**config.mk**
```make
export PLATFORM = asap7
export DESIGN_NAME = alu_seq_ctrl_flat
export DESIGN_NICKNAME = d
export VERILOG_FILES = /design/src/rtl/alu_seq_ctrl_pkg.sv /design/src/rtl/alu_seq_ctrl_if.sv /design/src/rtl/alu_seq_ctrl.sv /design/src/flat_wrapper.sv
export SDC_FILE = /design/constraint.sdc
export NUM_CORES = 1
export LEC_CHECK = 0
export ABC_AREA = 1
export BUFFER_PORTS_ARGS = -buffer_cell BUFx2_ASAP7_75t_R
export CORE_MARGIN = 3
export CORE_UTILIZATION = 45
export CORNER = TC
export DETAILED_ROUTE_END_ITERATION = 10
export PLACE_DENSITY_LB_ADDON = 0.1
export SLEW_MARGIN = 10
export SYNTH_ARGS = -nofsm -noshare
export SYNTH_HDL_FRONTEND = slang
export SYNTH_SLANG_ARGS = --single-unit
```
**constraint.sdc**
```tcl
# times in ps, capacitances in fF
create_clock -name clk -period 690 [get_ports clk]
set_input_delay 138 -clock clk [delete_from_list [all_inputs] [get_ports clk]]
set_output_delay 138 -clock clk [all_outputs]
set_load 1 [all_outputs]
```
**src/rtl/alu_seq_ctrl_pkg.sv**
```systemverilog
// Shared types and opcode table for the ALU operand loader / result capture stage.
package alu_seq_pkg;

  typedef enum logic [2:0] {
    WAIT_A  = 3'd0,
    WAIT_B  = 3'd1,
    WAIT_OP = 3'd2,
    EXEC    = 3'd3,
    DONE    = 3'd4
  } state_t;

  localparam logic [4:0] OP_AND = 5'h0;
  localparam logic [4:0] OP_OR  = 5'h1;
  localparam logic [4:0] OP_ADD = 5'h2;
  localparam logic [4:0] OP_INC = 5'h3;
  localparam logic [4:0] OP_DEC = 5'h4;
  localparam logic [4:0] OP_NOT = 5'h5;
  localparam logic [4:0] OP_SUB = 5'h6;
  localparam logic [4:0] OP_XOR = 5'h7;
  localparam logic [4:0] OP_SHL = 5'h8;
  localparam logic [4:0] OP_SHR = 5'h9;
  localparam logic [4:0] OP_MAX = 5'h9;

  // Single-operand ops only accept flag values 0 and 1.
  function automatic logic op_valid(input logic [4:0] op, input logic [1:0] flag);
    logic v;
    if (op > OP_MAX) begin
      v = 1'b0;
    end else if (((op == OP_INC) || (op == OP_DEC) || (op == OP_NOT) ||
                  (op == OP_SHL) || (op == OP_SHR)) && (flag > 2'd1)) begin
      v = 1'b0;
    end else begin
      v = 1'b1;
    end
    return v;
  endfunction

endpackage

```
**src/rtl/alu_seq_ctrl_if.sv**
```systemverilog
// User bus, ALU drive/return and status signals of the operand loader.
interface alu_seq_ctrl_if #(
  parameter int ANCHO = 4,
  parameter int CNT_W = 8
);
  logic [ANCHO-1:0] data_in;
  logic [4:0]       op_in;
  logic [1:0]       flag_in;
  logic             load;
  logic             abort;
  logic [ANCHO-1:0] alu_a;
  logic [ANCHO-1:0] alu_b;
  logic [4:0]       alu_control;
  logic [1:0]       alu_flag;
  logic [ANCHO-1:0] alu_result;
  logic [1:0]       alu_c;
  logic [1:0]       alu_z;
  logic [ANCHO-1:0] result_q;
  logic [1:0]       c_q;
  logic [1:0]       z_q;
  logic             result_valid;
  logic             err;
  logic             busy;
  logic [2:0]       stage;
  logic [CNT_W-1:0] op_count;

  modport master (
    output data_in, op_in, flag_in, load, abort, alu_result, alu_c, alu_z,
    input  alu_a, alu_b, alu_control, alu_flag, result_q, c_q, z_q,
           result_valid, err, busy, stage, op_count
  );

  modport slave (
    input  data_in, op_in, flag_in, load, abort, alu_result, alu_c, alu_z,
    output alu_a, alu_b, alu_control, alu_flag, result_q, c_q, z_q,
           result_valid, err, busy, stage, op_count
  );
endinterface

```
**src/rtl/alu_seq_ctrl.sv**
```systemverilog
// Loads A, B, then opcode/flag from one shared bus, drives the ALU and
// captures its result one settle cycle later.
module alu_seq_ctrl
  import alu_seq_pkg::*;
#(
  parameter int ANCHO = 4,
  parameter int CNT_W = 8
) (
  input logic          clk,
  input logic          rst,
  alu_seq_ctrl_if.slave bus
);

  state_t           state_r, state_nx_s;
  logic [ANCHO-1:0] alu_a_r, alu_a_nx_s, alu_b_r, alu_b_nx_s;
  logic [4:0]       ctrl_r, ctrl_nx_s;
  logic [1:0]       flag_r, flag_nx_s;
  logic [ANCHO-1:0] res_r, res_nx_s;
  logic [1:0]       c_r, c_nx_s, z_r, z_nx_s;
  logic             rv_r, rv_nx_s, err_r, err_nx_s, busy_r, busy_nx_s;
  logic [2:0]       stage_r, stage_nx_s;
  logic [CNT_W-1:0] cnt_r, cnt_nx_s;

  function automatic logic [2:0] stage_of(input state_t s);
    logic [2:0] v;
    case (s)
      WAIT_A:  v = 3'b001;
      WAIT_B:  v = 3'b010;
      WAIT_OP: v = 3'b100;
      default: v = 3'b000;
    endcase
    return v;
  endfunction

  // Next-state and next register values; abort overrides any load.
  always_comb begin
    state_nx_s = state_r;
    alu_a_nx_s = alu_a_r;
    alu_b_nx_s = alu_b_r;
    ctrl_nx_s  = ctrl_r;
    flag_nx_s  = flag_r;
    res_nx_s   = res_r;
    c_nx_s     = c_r;
    z_nx_s     = z_r;
    rv_nx_s    = rv_r;
    err_nx_s   = err_r;
    cnt_nx_s   = cnt_r;
    if (bus.abort) begin
      state_nx_s = WAIT_A;
      rv_nx_s    = 1'b0;
      err_nx_s   = 1'b0;
    end else begin
      case (state_r)
        WAIT_A: begin
          if (bus.load) begin
            alu_a_nx_s = bus.data_in;
            state_nx_s = WAIT_B;
          end else begin
            state_nx_s = WAIT_A;
          end
        end
        WAIT_B: begin
          if (bus.load) begin
            alu_b_nx_s = bus.data_in;
            state_nx_s = WAIT_OP;
          end else begin
            state_nx_s = WAIT_B;
          end
        end
        WAIT_OP: begin
          if (bus.load) begin
            ctrl_nx_s = bus.op_in;
            flag_nx_s = bus.flag_in;
            if (op_valid(bus.op_in, bus.flag_in)) begin
              state_nx_s = EXEC;
              err_nx_s   = 1'b0;
            end else begin
              state_nx_s = DONE;
              err_nx_s   = 1'b1;
              res_nx_s   = {ANCHO{1'b0}};
              c_nx_s     = 2'b00;
              z_nx_s     = 2'b00;
              rv_nx_s    = 1'b1;
            end
          end else begin
            state_nx_s = WAIT_OP;
          end
        end
        EXEC: begin
          res_nx_s   = bus.alu_result;
          c_nx_s     = bus.alu_c;
          z_nx_s     = bus.alu_z;
          rv_nx_s    = 1'b1;
          cnt_nx_s   = cnt_r + CNT_W'(1);
          state_nx_s = DONE;
        end
        DONE: begin
          // Fast re-entry: the strobe that leaves DONE already carries operand A.
          if (bus.load) begin
            alu_a_nx_s = bus.data_in;
            rv_nx_s    = 1'b0;
            err_nx_s   = 1'b0;
            state_nx_s = WAIT_B;
          end else begin
            state_nx_s = DONE;
          end
        end
        default: begin
          state_nx_s = WAIT_A;
          rv_nx_s    = 1'b0;
          err_nx_s   = 1'b0;
        end
      endcase
    end
    busy_nx_s  = (state_nx_s == EXEC);
    stage_nx_s = stage_of(state_nx_s);
  end

  // State and output registers.
  always_ff @(posedge clk or posedge rst) begin
    if (rst) begin
      state_r <= WAIT_A;
      alu_a_r <= {ANCHO{1'b0}};
      alu_b_r <= {ANCHO{1'b0}};
      ctrl_r  <= 5'd0;
      flag_r  <= 2'd0;
      res_r   <= {ANCHO{1'b0}};
      c_r     <= 2'd0;
      z_r     <= 2'd0;
      rv_r    <= 1'b0;
      err_r   <= 1'b0;
      busy_r  <= 1'b0;
      stage_r <= 3'b001;
      cnt_r   <= {CNT_W{1'b0}};
    end else begin
      state_r <= state_nx_s;
      alu_a_r <= alu_a_nx_s;
      alu_b_r <= alu_b_nx_s;
      ctrl_r  <= ctrl_nx_s;
      flag_r  <= flag_nx_s;
      res_r   <= res_nx_s;
      c_r     <= c_nx_s;
      z_r     <= z_nx_s;
      rv_r    <= rv_nx_s;
      err_r   <= err_nx_s;
      busy_r  <= busy_nx_s;
      stage_r <= stage_nx_s;
      cnt_r   <= cnt_nx_s;
    end
  end

  assign bus.alu_a        = alu_a_r;
  assign bus.alu_b        = alu_b_r;
  assign bus.alu_control  = ctrl_r;
  assign bus.alu_flag     = flag_r;
  assign bus.result_q     = res_r;
  assign bus.c_q          = c_r;
  assign bus.z_q          = z_r;
  assign bus.result_valid = rv_r;
  assign bus.err          = err_r;
  assign bus.busy         = busy_r;
  assign bus.stage        = stage_r;
  assign bus.op_count     = cnt_r;

endmodule

```
**src/flat_wrapper.sv**
```systemverilog
// flat-port wrapper written by rule: the top's interface ports become plain ports
module alu_seq_ctrl_flat import alu_seq_pkg::*;
#(
  parameter int ANCHO = 4,
  parameter int CNT_W = 8
)
  (clk, rst, bus_data_in, bus_op_in, bus_flag_in, bus_load, bus_abort, bus_alu_result, bus_alu_c, bus_alu_z, bus_alu_a, bus_alu_b, bus_alu_control, bus_alu_flag, bus_result_q, bus_c_q, bus_z_q, bus_result_valid, bus_err, bus_busy, bus_stage, bus_op_count);
  alu_seq_ctrl_if #(.ANCHO(ANCHO), .CNT_W(CNT_W)) bus_i ();
  input logic clk;
  input logic rst;
  input wire logic [$bits(bus_i.data_in)-1:0] bus_data_in;
  input wire logic [$bits(bus_i.op_in)-1:0] bus_op_in;
  input wire logic [$bits(bus_i.flag_in)-1:0] bus_flag_in;
  input wire logic [$bits(bus_i.load)-1:0] bus_load;
  input wire logic [$bits(bus_i.abort)-1:0] bus_abort;
  input wire logic [$bits(bus_i.alu_result)-1:0] bus_alu_result;
  input wire logic [$bits(bus_i.alu_c)-1:0] bus_alu_c;
  input wire logic [$bits(bus_i.alu_z)-1:0] bus_alu_z;
  output wire logic [$bits(bus_i.alu_a)-1:0] bus_alu_a;
  output wire logic [$bits(bus_i.alu_b)-1:0] bus_alu_b;
  output wire logic [$bits(bus_i.alu_control)-1:0] bus_alu_control;
  output wire logic [$bits(bus_i.alu_flag)-1:0] bus_alu_flag;
  output wire logic [$bits(bus_i.result_q)-1:0] bus_result_q;
  output wire logic [$bits(bus_i.c_q)-1:0] bus_c_q;
  output wire logic [$bits(bus_i.z_q)-1:0] bus_z_q;
  output wire logic [$bits(bus_i.result_valid)-1:0] bus_result_valid;
  output wire logic [$bits(bus_i.err)-1:0] bus_err;
  output wire logic [$bits(bus_i.busy)-1:0] bus_busy;
  output wire logic [$bits(bus_i.stage)-1:0] bus_stage;
  output wire logic [$bits(bus_i.op_count)-1:0] bus_op_count;
  assign bus_i.data_in = bus_data_in;
  assign bus_i.op_in = bus_op_in;
  assign bus_i.flag_in = bus_flag_in;
  assign bus_i.load = bus_load;
  assign bus_i.abort = bus_abort;
  assign bus_i.alu_result = bus_alu_result;
  assign bus_i.alu_c = bus_alu_c;
  assign bus_i.alu_z = bus_alu_z;
  assign bus_alu_a = bus_i.alu_a;
  assign bus_alu_b = bus_i.alu_b;
  assign bus_alu_control = bus_i.alu_control;
  assign bus_alu_flag = bus_i.alu_flag;
  assign bus_result_q = bus_i.result_q;
  assign bus_c_q = bus_i.c_q;
  assign bus_z_q = bus_i.z_q;
  assign bus_result_valid = bus_i.result_valid;
  assign bus_err = bus_i.err;
  assign bus_busy = bus_i.busy;
  assign bus_stage = bus_i.stage;
  assign bus_op_count = bus_i.op_count;
  alu_seq_ctrl #(.ANCHO(ANCHO), .CNT_W(CNT_W)) u_core (.clk(clk), .rst(rst), .bus(bus_i));
endmodule
```
=== After elaboration in Yosys (flattened, before gate mapping) ===
Cells that the tools add are included.

* Logic and storage cells: 83
* Output and inout port bits: 37
* Flip-flop bits (word level): 40
* Input bits: 23

* $add $sub $neg: 1
* Multiplexer cells: 29
* Order comparisons: 2
* Eq/ne operators: 19
* Bitwise logic cells: 1
* Reduce and logical (&&, ||, !) cells: 18

{| class="wikitable"
|+ Operators with widths
! cell !! number
|-
| 3-bit case mux with 5 select lines || 1
|-
| 1-bit 2-to-1 mux || 13
|-
| 3-bit by 2-bit == test with 1-bit output (second input constant) || 4
|-
| 3-bit 2-to-1 mux || 4
|-
| 3-bit AND reduction || 4
|-
| 5-bit by 3-bit == test with 1-bit output (second input constant) || 2
|-
| 5-bit by 4-bit == test with 1-bit output (second input constant) || 2
|-
| 3-bit != test (second input constant) || 3
|-
| 3-bit case mux with 3 select lines || 1
|-
| 8-bit by 1-bit adder with 8-bit output (second input constant) || 1
|-
| 4-bit 2-to-1 mux || 2
|-
| 2-bit case mux with 2 select lines || 2
|-
| 4-bit case mux with 2 select lines || 1
|-
| 4-bit AND reduction || 2
|-
| 3-bit by 1-bit == test with 1-bit output (second input constant) || 2
|-
| 3-bit logical NOT || 2
|-
| 2-bit 2-to-1 mux || 3
|-
| 5-bit by 2-bit == test with 1-bit output (second input constant) || 1
|-
| 5-bit by 4-bit greater-than comparator with 1-bit output (second input constant) || 1
|-
| 1-bit logical OR || 4
|-
| 2-bit by 1-bit != test with 1-bit output (second input constant) || 2
|-
| 2-bit != test (second input constant) || 2
|-
| 1-bit case mux with 4 select lines || 1
|-
| 2-bit OR reduction || 2
|-
| other kinds (8) || 8
|}

=== Logic depth before layout (Yosys ltp) ===
* Word-level depth: 17
* Mapped depth: 9
* Depth with buffers taken out: 7

=== Worst setup path after synthesis ===
No wires, ideal clock.

* Path kind: input to register
* Start: input bus_abort
* End: register u_core.c_r[0], in the netlist u_core.bus.c_q[0]
* Required time: 666.2 ps
* Cell stages on the path: 7
* Buffers on the path: 2
* Arrival time: 294.0 ps
* Library setup time: 23.8 ps
* Path slack: 372.2 ps
* Cell sequence: BUFx2 -> INVx2 -> AND3x1 -> BUFx3 -> INVx2 -> OAI21x1 -> NAND2x1

* Longest elaborated chain between the ends: 2

{| class="wikitable"
|+ RTL lines
! what !! RTL line !! source
|-
| start: declaration || flat_wrapper.sv:15 || <nowiki>input wire logic [$bits(bus_i.abort)-1:0] bus_abort;</nowiki>
|-
| 1-bit NOT (no line) || - ||
|-
| 4-bit AND reduction (no line) || - ||
|-
| end signal: assignment || alu_seq_ctrl.sv:142 || <nowiki>c_r <= c_nx_s;</nowiki>
|-
| end: declaration || alu_seq_ctrl.sv:19 || <nowiki>logic [1:0] c_r, c_nx_s, z_r, z_nx_s;</nowiki>
|}

No other way between the ends.
A chain may end at the register's enable or synchronous reset.

=== Worst setup path after layout ===
* Start: register u_core.state_r[1]
* End: register u_core.state_r[2]

* Longest elaborated chain between the ends: 3
* Elaborated cells on any way between the ends: 7
* Classes of those cells: eq/ne (4); mux (2); reduce/logical (1)

{| class="wikitable"
|+ RTL lines
! what !! RTL line !! source
|-
| start: declaration || alu_seq_ctrl.sv:14 || <nowiki>state_t state_r, state_nx_s;</nowiki>
|-
| start signal: assignment || alu_seq_ctrl.sv:136 || <nowiki>state_r <= state_nx_s;</nowiki>
|-
| 3-bit == test, or another cell as far along || alu_seq_ctrl.sv:53 || <nowiki>case (state_r)</nowiki>
|-
| 3-bit case mux with 5 select lines (*) || alu_seq_ctrl.sv:53 ||
|-
| 3-bit 2-to-1 mux (*) || alu_seq_ctrl.sv:48 || <nowiki>if (bus.abort) begin</nowiki>
|-
| named net u_core.state_nx_s[2] || alu_seq_ctrl.sv:14 ||
|}

Mark *: on every way through the listed nets, which the timed path passes. The rest lies on a longest branch.

==> flow_metrics.py <==
metrics = {
    "synthesis": {
        "yosys-top-cells-count": "INVx1, DFFASRHQNx1, NOR2x1",
        "ys_seq_area_frac": 0.471,
        "synthArstFlopShare": 1.00,
        "syn_area_sq_um": 32.2,
        "synth-seq-cells": 40,
        "synth_top_area_frac": 0.471,
        "synthTopCellsByArea": "DFFASRHQNx1, NOR2x1, INVx1",
        "yosysWarningCount": 1,
        "synth_most_common_cell": "INVx1",
        "netlist_instances": 237,
        "yosysTopAreaCell": "DFFASRHQNx1",
        "ys_types": 23,
        "synth.avg_cell_area_sq_um": 0.136,
        "synth_ff_type": "DFFASRHQNx1",
    },
    "power": {
        "leakage_nw": 26.8,
        "peakVddDrop_v": 0.000948,
        "power_density_nw_per_um2": 4500,
        "p_total_uw": 180,
    },
    "routing": {
        "drt_wl_total_microns": 655,
        "vias": 2133,
        "via_per_inst": 5.40,
        "detail-route-antenna-nets": 0,
        "wl_per_cell_microns": 1.66,
        "first_iter_violations": 71,
        "route.detailed.drc": 0,
        "drt_pre_antenna_iters": 2,
    },
    "timing": {
        "timing.final.ws_setup_ps": 376,
        "worstMarginPinSlew_ps": 145,
        "final.period_utilization": 0.455,
        "finalHoldViolCount": 0,
        "max_slew_margin": 0.546,
        "layout_min_cycle_time_ps": 314,
        "max_freq_mhz": 3180,
        "rsz0062_at_grt": "no",
        "setup_tns_ps": 0,
        "fin_skew_ps": 5.45,
        "setup_violations": 0,
        "slew_viol_final": 0,
    },
    "critical_path": {
        "r2r-start": "u_core.state_r[1]",
        "critPathMaxFanout": 16,
        "critPathBufInv": 2,
        "critPathTopFamily": "simple AND/OR/NAND/NOR gates",
        "crit_type": "reg -> reg",
        "rrSetupSlack_ps": 376,
        "critPathMaxStageDelay_ps": 94,
        "crit_path_start_kind": "flop",
        "crit_end": "u_core.state_r[2]",
        "startpoint": "u_core.state_r[1]",
        "end_kind": "flop",
        "crit_path_frequent_cell": "AND3x1",
        "worstPathCellList": "INVx3 > AND3x1 > AND3x1 > AOI21x1 > INVx1",
        "r2r_cells": 5,
        "arrival_ps": 352,
        "crit_slowest_cell": "AND3x1",
        "path_depth": 5,
        "crit_required_ps": 728,
        "reg2reg_to": "u_core.state_r[2]",
    },
    "cts": {
        "numCtsBuffers": 5,
        "cts_tree": "built",
        "cts_root_buffer": "BUFx2",
        "clock_latency_ps": 55,
        "ctsResizeCount": 0,
        "clk_path_buf_depth": 2,
        "clkTransAtPathRegs_ps": 40,
        "cts.sinks": 40,
        "cts_setup_buffers": 0,
        "cts.htree.levels": 2,
        "cts_hold_buffers": 0,
    },
    "placement": {
        "place_congestion": 0.524,
        "pre_cts_slack_ps": 318,
        "portBuffers": 59,
        "dp_hpwl_microns": 538,
    },
    "cells_and_area": {
        "area_delta_synth_final_pct": 23.8,
        "drive_gt1_frac": 0.290,
        "final_util": 0.585,
        "num-nets-final": 357,
        "antenna_cells": 0,
    },
    "grt": {
        "grt_max_degree": 26,
        "grt_use_total": 0.0388,
        "grt_pass1_vias": 2026,
        "grt_pass1_wl_mm": 1.04,
        "grt-ovfl-total": 0,
    },
    "floorplanning": {
        "core.rowCount": 30,
        "start_util": 0.472,
        "fp.dieH_microns": 14.5,
        "die_area_sq_um": 209,
        "core_sq_um": 68.2,
        "die_width_microns": 14.5,
        "num_io_pins": 60,
    },
    "job": {
        "max_cap_viol_count": 0,
    },
    "run_status": {
        "status": "complete, no violations",
    },
    "min_path": {
        "hold_class": "reg -> reg",
    },
}
==> placed cells by master, fill, tap and decap left out, drive strengths merged <==
cell type and n:
BUF 66, INV 59, DFFASRHQN 40, TIEHI 40
NOR2 30, NAND2 17, AO21 16, OAI21 15
AOI21 12, AND2 11, NAND3 10, AND3 7
XOR2 6, OA21 4, OR2 1, OR3 1
==> report_power, final <==
group / internal (mW) / switching [mW] / total (mW) / leakage [nW]
sequential: 0.0707 / 0.0102 / 0.0809 / 6.58
combinational: 0.0304 / 0.0298 / 0.0602 / 19.4
clock: 0.0148 / 0.0238 / 0.0386 / 0.827
total: 0.116 / 0.0638 / 0.180 / 26.8
==> per-stage QoR <==
step | hold slack [ps] | cell area, sq um | instances
2_1_floorplan | 54.8 | 33.9 | 276
3_3_place_gp | 57.1 | 39.2 | 387
3_5_place_dp | 59.8 | 39.2 | 387
4_1_cts | 57.7 | 39.9 | 395
5_1_grt | 58.6 | 39.9 | 395
6_report | 57.5 | 39.9 | 395
==> final cells by class <==
cell class | instances | area [sq um]
fillers | 396 | 28.3
flip-flops and latches | 40 | 15.2
multi-input cells | 130 | 13.6
repair buffers | 60 | 4.39
inverters | 57 | 2.57
well taps | 60 | 1.75
tie cells | 40 | 1.75
clock buffers | 6 | 0.569
clock inverters | 2 | 0.160
==> routing by layer <==
| layer | wire length, microns | track usage |
|---|---|---|
| M7 | 0 | 0 |
| M6 | 0 | 0 |
| M5 | 41 | 0.0173 |
| M4 | 100 | 0.0329 |
| M3 | 283 | 0.0675 |
| M2 | 229 | 0.0750 |
==> state kept, by name, summed over array words and instances, names as in the netlist, 2 cells and up <==
register                cells
u_core.bus.alu_control      5
u_core.bus.z_q              2
u_core.bus.alu_flag         2
u_core.bus.c_q              2
u_core.bus.op_count         8
u_core.bus.alu_b            4
u_core.bus.alu_a            4
u_core.state_r              3
u_core.bus.stage            3
u_core.bus.result_q         4
==> cells by family (layout without fill, tap and decap cells) <==
group	Yosys count	after routing	synth area share
AO/OA/AOI/OAI	47	47	0.154
XOR/XNOR	6	6	0.0299
buffers and inverters	66	125	0.107
flip-flops	40	40	0.471
other	1	40	0.00136
AND/OR/NAND/NOR	77	77	0.237
==> worst min-delay path by stage <==
stage                         from        endpoint  slack [ps]  cells after the start
floorplan           u_core.bus.err  u_core.bus.err          55                      1
global placement    u_core.bus.err  u_core.bus.err          57                      1
detailed placement  u_core.bus.err  u_core.bus.err          60                      1
CTS                 u_core.bus.err  u_core.bus.err          58                      1
global route        u_core.bus.err  u_core.bus.err          59                      1
finish              u_core.bus.err  u_core.bus.err          58                      1
Power figures use the tool's default switching activity.
